File: src/rtl/cpu_pkg.sv
// Shared definitions for the pipelined accumulator CPU: opcode encodings and
// width derivation helpers used by the core and its testbench.
package cpu_pkg;

  localparam logic [3:0] OP_ADD_AI = 4'h0;
  localparam logic [3:0] OP_MOV_AB = 4'h1;
  localparam logic [3:0] OP_IN_A   = 4'h2;
  localparam logic [3:0] OP_MOV_AI = 4'h3;
  localparam logic [3:0] OP_MOV_BA = 4'h4;
  localparam logic [3:0] OP_ADD_BI = 4'h5;
  localparam logic [3:0] OP_IN_B   = 4'h6;
  localparam logic [3:0] OP_MOV_BI = 4'h7;
  localparam logic [3:0] OP_ADD_AB = 4'h8;
  localparam logic [3:0] OP_OUT_B  = 4'h9;
  // NOP by default, SUB A,B when the SUB_EN build option is enabled
  localparam logic [3:0] OP_SUB_AB = 4'hA;
  localparam logic [3:0] OP_OUT_I  = 4'hB;
  localparam logic [3:0] OP_LDPG   = 4'hC;
  localparam logic [3:0] OP_NOP    = 4'hD;
  localparam logic [3:0] OP_JNC    = 4'hE;
  localparam logic [3:0] OP_JMP    = 4'hF;

  function automatic int unsigned instr_width(int unsigned data_w);
    return 4 + data_w;
  endfunction

  function automatic int unsigned page_width(int unsigned addr_w, int unsigned data_w);
    return addr_w - data_w;
  endfunction

endpackage

File: src/rtl/cpu_alu.sv
// Combinational DATA_W adder/subtractor. carry is the carry-out on add and
// the borrow (x < y) on subtract.
module cpu_alu #(
  parameter int unsigned DATA_W = 4
) (
  input  logic [DATA_W-1:0] x,
  input  logic [DATA_W-1:0] y,
  input  logic              sub,
  output logic [DATA_W-1:0] result,
  output logic              carry
);

  logic [DATA_W:0] ext;

  // Extend by one bit so the top bit holds carry or borrow
  always_comb begin
    if (sub) ext = {1'b0, x} - {1'b0, y};
    else     ext = {1'b0, x} + {1'b0, y};
    result = ext[DATA_W-1:0];
    carry  = ext[DATA_W];
  end

endmodule

File: src/rtl/cpu_core_pipe.sv
// Two-stage (fetch/execute) accumulator CPU core with fetch handshake,
// branch squash, page register for wide jump targets and an output strobe.
// Build option: define SUB_EN to turn opcode A into SUB A,B (else NOP).
module cpu_core_pipe
  import cpu_pkg::*;
#(
  parameter int unsigned DATA_W = 4,
  parameter int unsigned ADDR_W = 12
) (
  input  logic              clock,
  input  logic              reset,
  input  logic [DATA_W+3:0] mem_rdata,
  input  logic              mem_ready,
  input  logic [DATA_W-1:0] in_port,
  output logic [ADDR_W-1:0] address,
  output logic [DATA_W-1:0] a_reg_out,
  output logic [DATA_W-1:0] b_reg_out,
  output logic [DATA_W-1:0] out_port,
  output logic              out_valid
);

  localparam int unsigned INSTR_W = instr_width(DATA_W);
  localparam int unsigned PAGE_W  = page_width(ADDR_W, DATA_W);

  logic [ADDR_W-1:0]  pc_q, pc_d;
  logic [INSTR_W-1:0] ir_q, ir_d;
  logic               ir_valid_q, ir_valid_d;
  logic [DATA_W-1:0]  a_q, a_d;
  logic [DATA_W-1:0]  b_q, b_d;
  logic [DATA_W-1:0]  out_port_q, out_port_d;
  logic               out_valid_q, out_valid_d;
  logic               cflag_q, cflag_d;
  logic [PAGE_W-1:0]  page_q, page_d;

  logic [3:0]        opcode;
  logic [DATA_W-1:0] imm;
  logic [PAGE_W-1:0] page_ldpg;
  logic              take_jump;

  logic [DATA_W-1:0] alu_x, alu_y, alu_result;
  logic              alu_sub, alu_carry;

  assign opcode = ir_q[INSTR_W-1:DATA_W];
  assign imm    = ir_q[DATA_W-1:0];

  // LDPG shifts the immediate into the bottom of the page register
  if (PAGE_W > DATA_W) begin : g_page_wide
    assign page_ldpg = {page_q[PAGE_W-DATA_W-1:0], imm};
  end else begin : g_page_narrow
    assign page_ldpg = imm[PAGE_W-1:0];
  end

  // Select ALU operands for the executing instruction
  always_comb begin
    alu_x   = a_q;
    alu_y   = imm;
    alu_sub = 1'b0;
    case (opcode)
      OP_ADD_BI: alu_x = b_q;
      OP_ADD_AB: alu_y = b_q;
`ifdef SUB_EN
      OP_SUB_AB: begin
        alu_y   = b_q;
        alu_sub = 1'b1;
      end
`endif
      default: ;
    endcase
  end

  cpu_alu #(
    .DATA_W (DATA_W)
  ) u_alu (
    .x      (alu_x),
    .y      (alu_y),
    .sub    (alu_sub),
    .result (alu_result),
    .carry  (alu_carry)
  );

  // Execute the IR and compute the next fetch; a taken jump wins over fetch
  always_comb begin
    a_d         = a_q;
    b_d         = b_q;
    out_port_d  = out_port_q;
    out_valid_d = 1'b0;
    cflag_d     = cflag_q;
    page_d      = page_q;
    take_jump   = 1'b0;

    if (ir_valid_q) begin
      case (opcode)
        OP_ADD_AI: begin a_d = alu_result; cflag_d = alu_carry; end
        OP_MOV_AB: begin a_d = b_q;        cflag_d = 1'b0;      end
        OP_IN_A:   begin a_d = in_port;    cflag_d = 1'b0;      end
        OP_MOV_AI: begin a_d = imm;        cflag_d = 1'b0;      end
        OP_MOV_BA: begin b_d = a_q;        cflag_d = 1'b0;      end
        OP_ADD_BI: begin b_d = alu_result; cflag_d = alu_carry; end
        OP_IN_B:   begin b_d = in_port;    cflag_d = 1'b0;      end
        OP_MOV_BI: begin b_d = imm;        cflag_d = 1'b0;      end
        OP_ADD_AB: begin a_d = alu_result; cflag_d = alu_carry; end
        OP_OUT_B: begin
          out_port_d  = b_q;
          out_valid_d = 1'b1;
          cflag_d     = 1'b0;
        end
        OP_SUB_AB: begin
`ifdef SUB_EN
          a_d     = alu_result;
          cflag_d = alu_carry;
`endif
        end
        OP_OUT_I: begin
          out_port_d  = imm;
          out_valid_d = 1'b1;
          cflag_d     = 1'b0;
        end
        OP_LDPG: begin page_d = page_ldpg; cflag_d = 1'b0; end
        OP_JNC: begin
          take_jump = ~cflag_q;
          cflag_d   = 1'b0;
        end
        OP_JMP: begin take_jump = 1'b1; cflag_d = 1'b0; end
        default: ;
      endcase
    end

    ir_d = ir_q;
    if (take_jump) begin
      // The word fetched alongside a taken jump is squashed
      pc_d       = {page_q, imm};
      ir_valid_d = 1'b0;
    end else if (mem_ready) begin
      ir_d       = mem_rdata;
      ir_valid_d = 1'b1;
      pc_d       = pc_q + ADDR_W'(1);
    end else begin
      pc_d       = pc_q;
      ir_valid_d = 1'b0;
    end
  end

  // Architectural and pipeline state
  always_ff @(posedge clock or negedge reset) begin
    if (!reset) begin
      pc_q        <= '0;
      ir_q        <= {OP_NOP, {DATA_W{1'b0}}};
      ir_valid_q  <= 1'b0;
      a_q         <= '0;
      b_q         <= '0;
      out_port_q  <= '0;
      out_valid_q <= 1'b0;
      cflag_q     <= 1'b0;
      page_q      <= '0;
    end else begin
      pc_q        <= pc_d;
      ir_q        <= ir_d;
      ir_valid_q  <= ir_valid_d;
      a_q         <= a_d;
      b_q         <= b_d;
      out_port_q  <= out_port_d;
      out_valid_q <= out_valid_d;
      cflag_q     <= cflag_d;
      page_q      <= page_d;
    end
  end

  assign address   = pc_q;
  assign a_reg_out = a_q;
  assign b_reg_out = b_q;
  assign out_port  = out_port_q;
  assign out_valid = out_valid_q;

endmodule
File: config.mk
export PLATFORM = ihp-sg13g2
export DESIGN_NAME = cpu_core_pipe
export DESIGN_NICKNAME = d
export VERILOG_FILES = /design/src/rtl/cpu_pkg.sv /design/src/rtl/cpu_alu.sv /design/src/rtl/cpu_core_pipe.sv
export SDC_FILE = /design/constraint.sdc
export NUM_CORES = 1
export LEC_CHECK = 0
export ABC_AREA = 0
export ABC_CLOCK_PERIOD_IN_PS = 3400
export BUFFER_PORTS_ARGS = -buffer_cell sg13g2_buf_2
export CAP_MARGIN = 20
export CORE_MARGIN = 20
export CORE_UTILIZATION = 45
export CTS_BUF_LIST = sg13g2_buf_8
export DETAILED_ROUTE_END_ITERATION = 7
export PLACE_DENSITY = 0.65
export SYNTH_ARGS = -nofsm -noshare
export SYNTH_HDL_FRONTEND = slang
export SYNTH_SLANG_ARGS = --single-unit
export TNS_END_PERCENT = 5
File: constraint.sdc
create_clock -name clock -period 3.4 [get_ports clock]
set_input_delay 1.02 -clock clock [delete_from_list [all_inputs] [get_ports clock]]
set_output_delay 1.02 -clock clock [all_outputs]
set_load 0.05 [all_outputs]
=== Word-level counts from Yosys, hierarchy flattened ===
Cells that the tools add are included.

* Bits in registers: 43
* Bits of input ports: 15
* Output and inout port bits: 25
* Logic and storage cells: 56

* Add/subtract/negate cells: 2
* Equal/unequal tests: 13
* Mux-type cells: 14
* Bitwise gates (word level): 2
* Reductions and logical operators: 16

{| class="wikitable"
|+ Operators by type and width
! cell !! count
|-
| $pmux 4 s4 || 2
|-
| $eq 4x4->1 const B || 6
|-
| $mux 12 || 2
|-
| $eq 4x3->1 const B || 4
|-
| $add 12x1->12 const B || 1
|-
| $reduce_and 2->1 || 6
|-
| $reduce_or 11->1 || 1
|-
| $eq 4x2->1 const B || 2
|-
| $mux 4 || 2
|-
| $pmux 4 s2 || 1
|-
| $reduce_bool 4->1 || 2
|-
| $reduce_bool 2->1 || 3
|-
| $add 4x4->5 || 1
|-
| $mux 1 || 5
|-
| $eq 4x1->1 const B || 1
|-
| $logic_not 4->1 || 1
|-
| $pmux 1 s2 || 2
|-
| $reduce_or 2->1 || 2
|-
| $reduce_or 3->1 || 1
|-
| $not 1->1 || 2
|}

=== Logic depth before layout (Yosys ltp) ===
Gate-level depths: netlist of the first run.

* Depth in word-level cells: 5
* Depth in mapped cells: 9
* Depth with buffers taken out: 7

=== By module ===
From an unflattened synthesis of the first run, not the netlist that was laid out.

* Cell total of the unflattened synthesis: 259
* Area total of the unflattened synthesis: 4642.9 um2

{| class="wikitable"
|+ Modules (own cells, without submodules)
! module !! instances !! cells an instance !! area an instance (um2) !! sequential area each (um2)
|-
| cpu_core_pipe || 1 || 223 || 4260.1 || 2106.5
|-
| cpu_alu || 1 || 36 || 382.8 || 0.0
|}

=== Least setup slack after synthesis of the first run ===
OpenSTA, ideal clock, no wires.

* Path type: input -> register
* Start point: input mem_ready
* End point: register pc_q[11], in the netlist address[11]
* Setup time: 123 ps
* Arrival: 1954 ps
* Required time: 3277 ps
* Setup slack: 1323 ps
* Stages: 7
* Path buffers: 0
* Cells stage by stage: and4_1 and3_1 and4_1 and2_1 nand3_1 xor2_1 a21oi_1

* Cells in the longest elaborated chain, start to end: 1

{| class="wikitable"
|+ RTL lines
! item !! RTL line !! text
|-
| start: declaration || cpu_core_pipe.sv:13 || <nowiki>input logic mem_ready,</nowiki>
|-
| $reduce_bool 2->1 (no source line) || n/a ||
|-
| end signal: assignment || cpu_core_pipe.sv:156 || <nowiki>pc_q <= pc_d;</nowiki>
|-
| end: declaration || cpu_core_pipe.sv:25 || <nowiki>logic [ADDR_W-1:0] pc_q, pc_d;</nowiki>
|}

No other way between the ends.
A chain may end at the register's enable or synchronous reset.

=== Worst setup path in the final report of the first run ===
Ends and elaborated chain as after synthesis.

==> results of run 1 <==
## cells in the final DEF, fill, tap and decap left out, types with 4 or more instances in the layout
cell	synthesis	layout
nor2_1	32	32
buf_8	0	9
nand2b_1	6	6
inv_1	10	15
mux2_1	22	22
nand3_1	13	13
o21ai_1	27	27
a21oi_1	32	32
and3_1	5	5
dfrbpq_1	43	43
nor3_1	7	7
a21o_1	5	5
xor2_1	9	9
or2_1	5	5
buf_2	1	39
nand3b_1	6	6
a221oi_1	6	6
nor2b_1	5	5
nand2_1	26	26
and4_1	4	4
and2_1	8	8
xnor2_1	5	5
nor4_1	4	4
a22oi_1	6	6
buf_1	13	24
## layout make-up
| cell class | instances | area (sq um) | share of cell area [%] |
|---|---|---|---|
| clock inverters | 5 | 27.2 | 0.492 |
| repair buffers | 63 | 528 | 9.55 |
| inverters | 10 | 54.4 | 0.985 |
| multi-input cells | 246 | 2600 | 47.0 |
| clock buffers | 9 | 212 | 3.84 |
| flip-flops and latches | 43 | 2110 | 38.1 |
## path summary, 6_finish.rpt
path | start | endpoint | slack [ns] | cells past startpoint
max | mem_ready | address[11]$_DFFE_PN0P_ | 1.35 | 8
min in group asynchronous | reset | address[3]$_DFFE_PN0P_ | 1.09 | 1
min | page_q[7]$_DFFE_PN0P_ | address[11]$_DFFE_PN0P_ | 0.30 | 2
max reg2reg | ir_q[6]$_DFFE_PN1P_ | b_reg_out[3]$_DFFE_PN0P_ | 1.61 | 8
max in group asynchronous | reset | page_q[0]$_DFFE_PN0P_ | 1.58 | 4
min reg2reg | page_q[7]$_DFFE_PN0P_ | address[11]$_DFFE_PN0P_ | 0.30 | 2
## per-layer routing
metal   global-route usage [%]  vias to the layer above  routed length, microns
Metal1                       -                     1263                       -
Metal2                    14.4                     1096                    4710
Metal3                    10.8                       40                    4600
Metal4                       0                        0                     223
Metal5                       0                        -                       0
## registers in the layout, indices dropped and copies added, names as in the netlist
register	count
address	12
out_port	4
a_reg_out	4
out_valid	1
page_q	8
b_reg_out	4
cflag_q	1
ir_valid_q	1
ir_q	8
## per-stage QoR
step | hold slack [ns] | util, % | area (sq um)
final | 0.299 | 51.8 | 5530
after global routing | 0.323 | 51.8 | 5530
after CTS | 0.302 | 51.8 | 5530
after detailed placement | 0.295 | 49.5 | 5290
after global placement | 0.293 | 49.5 | 5290
after floorplan | 0.281 | - | 4950
## critical path: cells and delay by family
kind / cells / cell delay, ns
xor gates and xnor gates: 1 / 0.12
buffers and inverters: 1 / 0.08
and+or+nand+nor: 5 / 0.82
AOI/OAI and AO/OA: 1 / 0.07
## cell usage after synthesis (2+ instances only)
library cell / count / area (sq um)
nor4_2: 2 / 43.5
inv_1: 10 / 54.4
and3_1: 5 / 63.5
nand2_1: 26 / 189
nor2b_1: 5 / 45.4
o21ai_1: 27 / 245
or2_1: 5 / 45.4
nand3_1: 13 / 118
nand2b_1: 6 / 54.4
and2_1: 8 / 72.6
nor3_1: 7 / 63.5
nand4_1: 2 / 21.8
nor4_1: 4 / 43.5
nand3b_1: 6 / 76.2
buf_4: 3 / 43.5
nand2_2: 2 / 21.8
xnor2_1: 5 / 72.6
nor2_1: 32 / 232
nor2_2: 2 / 21.8
a21oi_1: 32 / 290
xor2_1: 9 / 131
mux2_1: 22 / 399
buf_1: 13 / 94.3
nor2b_2: 2 / 25.4
and4_1: 4 / 58.1
a21o_1: 5 / 63.5
a22oi_1: 6 / 65.1
a221oi_1: 6 / 87.1
dfrbpq_1: 43 / 2110
## cells by family (layout without fill, tap and decap cells)
kind of cell           after synthesis  count (layout)  synth area share (%)
AO/OA/AOI/OAI                       76              76                  15.2
XOR/XNOR                            14              14                  4.10
buffers and inverters               28              87                  4.98
flip-flops                          43              43                  42.5
multiplexers                        23              23                  8.46
AND/OR/NAND/NOR                    133             133                  24.8
## power by group through the flow
stage               sequential, mW  clock, mW  combinational, mW
floorplan                     1.27          0              0.397
global placement              1.08          0              0.805
detailed placement            1.08          0              0.809
CTS                           1.08      0.337              0.813
global route                  1.10      0.357              0.873
finish                        1.07      0.330              0.808
==> out/results.env, run 1 <==
INITIAL_CORE_UTIL_PCT=46.4
VIAS=2399
DRT-VIAS-PER-INSTANCE=6.38
REPORT.FINAL.SETUP_VIOL=0
CLOCK_TREE.BUFFER_DEPTH=2
SHARE_CLK_OF_TOTAL_POWER_PCT=15.0
PROPORTION_OF_LAYOUT_CELLS_WITH_A_DRIVE_SUFFIX_ABOVE_1_PCT=15.4
CRITPATHKIND='in -> reg'
MAX_FANOUT_VIOLATION_COUNT=0
NUM_ANTENNA_CELLS=0
VDD.IR_DROP.WORST_mV=3.87
CRITPATHMAXSTAGEDELAY_NS=0.20
WORST_SETUP_PATH_START_KIND='primary input'
TOTAL_NETS_AFTER_SYNTHESIS=332
FINALNETCOUNT=388
CLOCK_SINK_TOTAL=43
CLK_PIN_SLEW_NS=0.03
GRT_OVERFLOW_TOTAL=0
TIMING.FINAL.WS_SETUP_NS=1.35
INSTANCES_NO_FILL=376
DOMINANTREGCELLSYNTH='dfrbpq_1'
CRITPATHMOSTFREQUENTCELL='and4_1'
POST_SYNTH.CELL_AREA_AVG_SQ_UM=15.6
POST_CTS.REPAIR.SETUP_BUFFERS=0
CAP_VIOL_MAX_COUNT=0
PLACE_HPWL_MICRONS=7410
SLEW_HEADROOM_PCT=83.6
FINALWEIGHTEDCONGESTION=0.541
P_SW_uW=764
YS_WARN_COUNT=1
CLK_LATENCY_NS=0.17
TRITONCTS='built'
DRT-INITIAL-DRC-COUNT=120
YOSYS.CELL_TYPES.COUNT=34
PATH_CELLS='buf_2, and4_1, and3_1, and4_1, and2_1, nand3_1, xor2_1, a21oi_1'
TAP-CELL-COUNT=0
RUN_STATUS='complete, no violations'
CRITICAL_PATH.ENDPOINT_TYPE='register'
FINAL_MAX_SLEW_VIOL_COUNT=0
POSTCTSRESIZEDCELLS=0
MIN_PERIOD_NS=2.05
PLACE.PORT_BUFFERS=39
CTS_MADE_BUFFERS=9
PLACE_WS_NS=1.18
FINALPOWER_mW=2.21
DRT_DRC_VIOLATIONS_LEFT=0
WORST-ENDPOINT-REQUIRED_NS=3.45
WL_PER_CELL_MICRONS=25.4
DRT_PRE_ANTENNA_ITERS=4
PWR_DENSITY_CELL_nW_PER_UM2=400
N_FILL_CELL=626
FMAX_GHz=0.487
CORE.ROWCOUNT=27
IO-PIN-COUNT=40
DP_CELLS=362
WL_MICRONS=9530
HOLD_PATH.CLASS='reg -> reg'
POWER.LEAKAGE_nW=348
SLEW_AT_THE_PIN_CLOSEST_TO_ITS_MAX_SLEW_LIMIT_NS=0.411
REPORT.FINAL.HOLD_VIOL_COUNT=0
FIRST_GLOBAL_VIAS=2407
TIMING.CLOCK.SKEW_NS=0.00561
INITIAL_ANTENNA_VIOLATION_COUNT=0
GRT_MAX_DEGREE=9
DIE_X_MICRONS=145
CELL_INTERNAL_PWR_mW=1.45
HTREE_LEVELS=3
WORSTPATHARRIVAL_NS=2.10
CRITICAL-PATH-SLOWEST-CELL='and4_1'
MIN_PERIOD_OVER_PERIOD_PCT=60.4
SHARE_SEQ_OF_TOTAL_POWER_PCT=48.5
TOTALNEGATIVESETUPSLACK_NS=0
GRT_USE_TOTAL_PCT=6.21
CTS-ROOT-BUF='buf_8'
DIE-AREA_SQ_UM=21000
UNREPAIRED_SETUP_ENDPOINTS_AFTER_GLOBAL_ROUTING='false'
CP_MAX_FO=5
POSTCTSHOLDBUFS=0
SYN2LAYOUT_AREA_GROWTH_PCT=11.6
POWER.COMBINATIONAL.FRACTION_PCT=36.6
SYNTH.FF_LATCH_COUNT=43
SYNTH.CELL_AREA_SQ_UM=4950
GRT_PASS1_WL_MICRONS=14900
CORE_REGION_AREA_SQ_UM=10700
YS_SEQ_AREA_SHARE_PCT=42.5
SWITCHING_SHARE_PCT=34.6
DIE_H_MICRONS=145
DRTANTENNAVIOLNETS=0
SYNTH_CELLS=317
Note: power is estimated with default switching activity, not from simulation.
==> run 2, diff against run 1 <==
- ABC_CLOCK_PERIOD_IN_PS: 3400 -> 1750
- PLACE_DENSITY: 0.65 -> 0.68
- clock period: 3.4 -> 1.75 ns (I/O delays scaled with it)
==> out/results.env, run 2 (synthesis gave the netlist of run 1 again) <==
DIE_X_MICRONS=145
PLACE_WS_NS=0.0535
POSTCTSHOLDBUFS=0
PLACE_HPWL_MICRONS=7580
POWER.LEAKAGE_nW=339
PWR_DENSITY_CELL_nW_PER_UM2=766
P_SW_mW=1.50
CRITICAL-PATH-SLOWEST-CELL='nand3_1'
PLACE.PORT_BUFFERS=39
SLEW_HEADROOM_PCT=81.8
CP_MAX_FO=8
MIN_PERIOD_OVER_PERIOD_PCT=88.8
SWITCHING_SHARE_PCT=34.7
DRT_DRC_VIOLATIONS_LEFT=0
CLOCK_TREE.BUFFER_DEPTH=2
SHARE_CLK_OF_TOTAL_POWER_PCT=14.9
VIAS=2482
DIE_H_MICRONS=145
INITIAL_ANTENNA_VIOLATION_COUNT=0
CTS_MADE_BUFFERS=9
ROUTE.LAYER.METAL2.WL_MICRONS=5000
CLK_LATENCY_NS=0.17
CLOCK_SINK_TOTAL=43
CRITICAL_PATH.ENDPOINT_TYPE='register'
POSTCTSRESIZEDCELLS=0
HOLD_PATH.CLASS='reg -> reg'
REPORT.FINAL.HOLD_VIOL_COUNT=0
SYN2LAYOUT_AREA_GROWTH_PCT=13.9
FINALWEIGHTEDCONGESTION=0.536
WORST_SETUP_PATH_START_KIND='register'
GRT_USE_TOTAL_PCT=6.40
MIN_PERIOD_NS=1.55
INITIAL_CORE_UTIL_PCT=46.4
WORST-ENDPOINT-REQUIRED_NS=1.80
GRT_OVERFLOW_TOTAL=0
TAP-CELL-COUNT=0
SETUP.REG_TO_REG.WORST_SLACK_NS=0.20
FINAL_COMMON_CELL='dfrbpq_1'
IO-PIN-COUNT=40
TIMING.CLOCK.SKEW_NS=0.00602
TOTALNEGATIVESETUPSLACK_NS=0
NUM_ANTENNA_CELLS=0
LARGEST_REGISTER_FFS=12
PATH_CELLS='buf_1, nor2b_2, nand2_2, a21oi_1, nand3_1, and4_1, nor4_2, a22oi_1'
DRT-VIAS-PER-INSTANCE=6.35
CTS-ROOT-BUF='buf_8'
FIRST_GLOBAL_VIAS=2549
LAYOUT.CORE_UTILIZATION_PCT=52.8
CORE_REGION_AREA_SQ_UM=10700
POST_DP_CELL_AREA_SQ_UM=5400
UNREPAIRED_SETUP_ENDPOINTS_AFTER_GLOBAL_ROUTING='false'
CELL_INTERNAL_PWR_mW=2.82
DIE-AREA_SQ_UM=21000
WORSTPATHARRIVAL_NS=1.60
REPORT.FINAL.SETUP_VIOL=0
WL_PER_CELL_MICRONS=24.7
VDD.IR_DROP.WORST_mV=9.36
DETAILROUTE.WIRELENGTH.METAL3_MICRONS=4480
DRT-INITIAL-DRC-COUNT=136
DETAILROUTE.WIRELENGTH.METAL4_MICRONS=173
CRITPATHKIND='reg -> reg'
PROPORTION_OF_LAYOUT_CELLS_WITH_A_DRIVE_SUFFIX_ABOVE_1_PCT=15.6
POST_CTS.REPAIR.SETUP_BUFFERS=0
CLK_PIN_SLEW_NS=0.03
TIMING.FINAL.WS_SETUP_NS=0.196
GRT_PASS1_WL_MICRONS=15500
INSTANCES_NO_FILL=391
SLEW_AT_THE_PIN_CLOSEST_TO_ITS_MAX_SLEW_LIMIT_NS=0.456
FINALNETCOUNT=403
CORE.ROWCOUNT=27
HTREE_LEVELS=3
MAX_FANOUT_VIOLATION_COUNT=0
SHARE_SEQ_OF_TOTAL_POWER_PCT=48.3
TRITONCTS='built'
WL_MICRONS=9650
FINAL_AREA_SQ_UM=5640
LAYOUT_COMMON_CELLS='43 x dfrbpq_1, 42 x buf_2, 36 x buf_1, 32 x nor2_1, 32 x a21oi_1'
FINAL_MAX_SLEW_VIOL_COUNT=0
DP_CELLS=377
FMAX_GHz=0.644
CAP_VIOL_MAX_COUNT=0
GRT_MAX_DEGREE=9
DRTANTENNAVIOLNETS=0
RUN_STATUS='complete, no violations'
POWER.COMBINATIONAL.FRACTION_PCT=36.8
DRT_PRE_ANTENNA_ITERS=4
CRITPATHMAXSTAGEDELAY_NS=0.28
N_FILL_CELL=632
==> run 2: cell types whose count changed in the layout (fill, tap and decap cells not counted), sizes merged <==
cell,delta
buf,+15
==> run 2: final cells by class <==
cell class | instances | area [sq um] | area share [%]
Sequential cell | 43 | 2110 | 37.3
Clock buffer | 9 | 212 | 3.76
Multi-Input combinational cell | 246 | 2600 | 46.1
Inverter | 10 | 54.4 | 0.965
Clock inverter | 5 | 27.2 | 0.482
Timing Repair Buffer | 78 | 642 | 11.4
==> run 2: per-stage QoR <==
stage / hold WS [ns] / total power [mW]
5_1_grt: 0.328 / 4.55
2_1_floorplan: 0.281 / 3.24
3_5_place_dp: 0.301 / 3.69
4_1_cts: 0.309 / 4.35
3_3_place_gp: 0.296 / 3.67
6_report: 0.307 / 4.32
==> run 2: worst max-delay path, delay by kind of cell (launching register included) <==
kind | cells | cell delay [ns]
simple gates | 5 | 0.86
compound gates | 2 | 0.21
buf+inv | 1 | 0.14
flops | 1 | 0.22
==> run 2: metal layers <==
layer	part of all wire (%)	vias up	global-route usage, %
Metal1	-	1297	-
Metal2	52	1149	15.4
Metal3	46	36	10.7
Metal4	1.8	0	0
Metal5	0	-	0
==> run 2: path summary, 6_finish.rpt <==
kind,cells after the start,start,end
min,2,page_q[7]$_DFFE_PN0P_,address[11]$_DFFE_PN0P_
max in group asynchronous,3,reset,address[9]$_DFFE_PN0P_
min reg2reg,2,page_q[7]$_DFFE_PN0P_,address[11]$_DFFE_PN0P_
max reg2reg,8,ir_q[7]$_DFFE_PN1P_,a_reg_out[2]$_DFFE_PN0P_
max,8,ir_q[7]$_DFFE_PN1P_,a_reg_out[2]$_DFFE_PN0P_
min in group asynchronous,1,reset,a_reg_out[1]$_DFFE_PN0P_
==> run 2: power by group through the flow <==
stage          sequential (mW)  clock (mW)  combinational [mW]
2_1_floorplan             2.47           0               0.771
3_5_place_dp              2.10           0                1.59
3_3_place_gp              2.09           0                1.58
5_1_grt                   2.13       0.695                1.72
4_1_cts                   2.09       0.661                1.60
6_report                  2.09       0.644                1.59
==> run 3, diff against run 2 <==
- PLACE_DENSITY: 0.68 -> 0.73
==> out/results.env, run 3 (synthesis gave the netlist of run 1 again) <==
POST_CTS.REPAIR.SETUP_BUFFERS=0
CRITICAL_PATH.ENDPOINT_TYPE='register'
DRTANTENNAVIOLNETS=0
FINALPOWER_mW=4.33
CP.DEPTH=8
POSTCTSHOLDBUFS=0
FIN_HOLD_WS_NS=0.303
POWER.LEAKAGE_nW=345
MIN_PERIOD_OVER_PERIOD_PCT=89.3
TAP-CELL-COUNT=0
ROUTE.LAYER.METAL2.WL_MICRONS=4970
TOTALNEGATIVESETUPSLACK_NS=0
DETAILROUTE.WIRELENGTH.METAL4_MICRONS=341
IO-PIN-COUNT=40
SLEW_AT_THE_PIN_CLOSEST_TO_ITS_MAX_SLEW_LIMIT_NS=0.444
PATH_CELLS='buf_2, and4_1, and3_1, and4_1, and2_1, nand3_1, xor2_1, a21oi_1'
TIMING.CLOCK.SKEW_NS=0.00457
SYN2LAYOUT_AREA_GROWTH_PCT=13.8
TIMING.FINAL.WS_SETUP_NS=0.187
MAX_FANOUT_VIOLATION_COUNT=0
REPORT.FINAL.HOLD_VIOL_COUNT=0
WORST_SETUP_PATH_START_KIND='primary input'
FINALNETCOUNT=401
GRT_USE_TOTAL_PCT=6.42
MIN_PERIOD_NS=1.56
DRT-INITIAL-DRC-COUNT=166
WORSTPATHARRIVAL_NS=1.61
N_FILL_CELL=610
DRT_DRC_VIOLATIONS_LEFT=0
GRT_MAX_DEGREE=9
SETUP.REG_TO_REG.WORST_SLACK_NS=0.22
HOLD_PATH.CLASS='reg -> reg'
CTS-ROOT-BUF='buf_8'
FINAL_MAX_SLEW_VIOL_COUNT=0
PROPORTION_OF_LAYOUT_CELLS_WITH_A_DRIVE_SUFFIX_ABOVE_1_PCT=16.2
UNREPAIRED_SETUP_ENDPOINTS_AFTER_GLOBAL_ROUTING='false'
SETUP.WORST_PATH.END='address[11]$_DFFE_PN0P_'
WL_MICRONS=9920
CRITICAL-PATH-SLOWEST-CELL='and4_1'
INITIAL_ANTENNA_VIOLATION_COUNT=0
DIE_H_MICRONS=145
INITIAL_CORE_UTIL_PCT=46.4
PWR_DENSITY_CELL_nW_PER_UM2=768
CLK_LATENCY_NS=0.17
GRT_PASS1_WL_MICRONS=15500
LAYOUT.CORE_UTILIZATION_PCT=52.8
DETAILROUTE.WIRELENGTH.METAL3_MICRONS=4600
CLOCK_SINK_TOTAL=43
CAP_VIOL_MAX_COUNT=0
PLACE.PORT_BUFFERS=39
CRIT-REG2REG-LAUNCH='ir_q[5]$_DFFE_PN0P_'
CRITPATHMOSTFREQUENTCELL='and4_1'
WORST-ENDPOINT-REQUIRED_NS=1.80
PLACE_HPWL_MICRONS=7720
CLK_PIN_SLEW_NS=0.03
START_POINT_OF_THE_CRITICAL_PATH='mem_ready'
GRT_OVERFLOW_TOTAL=0
FMAX_GHz=0.640
POSTCTSRESIZEDCELLS=0
CORE.ROWCOUNT=27
CRITPATHMAXSTAGEDELAY_NS=0.20
DRT-VIAS-PER-INSTANCE=6.44
FINAL_AREA_SQ_UM=5640
DP_CELLS=375
PLACE_WS_NS=0.0277
HTREE_LEVELS=3
REPORT.FINAL.SETUP_VIOL=0
CORE_REGION_AREA_SQ_UM=10700
SLEW_HEADROOM_PCT=82.3
LARGEST_REGISTER_FFS=12
CPLARGESTDELAYFAMILY='simple AND/OR/NAND/NOR gates'
INSTANCES_NO_FILL=389
DIE_X_MICRONS=145
DIE-AREA_SQ_UM=21000
NUM_ANTENNA_CELLS=0
FIRST_GLOBAL_VIAS=2526
REGISTER_AREA_SQ_UM=2110
VDD.IR_DROP.WORST_mV=9.15
WL_PER_CELL_MICRONS=25.5
MULTIINPUTGATEAREA_SQ_UM=2600
CTS_MADE_BUFFERS=9
RUN_STATUS='complete, no violations'
POST_DP_CELL_AREA_SQ_UM=5400
WORST_R2R_ENDPOINT='a_reg_out[3]$_DFFE_PN0P_'
FINALWEIGHTEDCONGESTION=0.537
CRITPATHKIND='in -> reg'
TIMING.CRITICAL_PATH.BUF_INV=1
VIAS=2507
CLOCK_TREE.BUFFER_DEPTH=2
FF2FF_PATH_DEPTH=8
TRITONCTS='built'
DRT_PRE_ANTENNA_ITERS=4
CP_MAX_FO=3
LAYOUT_COMMON_CELLS='43 x dfrbpq_1, 43 x buf_2, 32 x nor2_1, 32 x a21oi_1, 32 x buf_1'
==> run 3: how the worst min path moves through the flow <==
stage | startpoint | end | slack [ns] | cells past startpoint
4_1_cts | page_q[7]$_DFFE_PN0P_ | address[11]$_DFFE_PN0P_ | 0.30 | 2
6_report | page_q[5]$_DFFE_PN0P_ | address[9]$_DFFE_PN0P_ | 0.30 | 2
3_5_place_dp | page_q[7]$_DFFE_PN0P_ | address[11]$_DFFE_PN0P_ | 0.30 | 2
3_3_place_gp | out_port[3]$_DFFE_PN0P_ | out_port[3]$_DFFE_PN0P_ | 0.29 | 2
5_1_grt | out_port[0]$_DFFE_PN0P_ | out_port[0]$_DFFE_PN0P_ | 0.32 | 2
2_1_floorplan | page_q[6]$_DFFE_PN0P_ | address[10]$_DFFE_PN0P_ | 0.28 | 2
==> run 3: routing by layer <==
metal / vias to the layer above / global-route usage (%) / share of wire [%]
Metal1: 1292 / - / -
Metal5: - / 0 / 0
Metal2: 1146 / 15.8 / 50
Metal4: 0 / 0 / 3.4
Metal3: 69 / 10.5 / 46
==> run 3: power by group <==
group          internal [mW]  switching [mW]
combinational          0.595           0.989
sequential              1.84           0.261
clock                  0.386           0.261
==> run 3: worst min-delay path: stages (launching register included) <==
cell	delay [ns]
dfrbpq_1	0.18
nor2_1	0.06
a21oi_1	0.03
==> run 3: cell type report <==
| type | instances | area share (%) |
|---|---|---|
| Timing Repair Buffer | 76 | 11.3 |
| Inverter | 10 | 0.966 |
| Clock inverter | 5 | 0.483 |
| Multi-Input combinational cell | 246 | 46.1 |
| Clock buffer | 9 | 3.77 |
| Sequential cell | 43 | 37.4 |
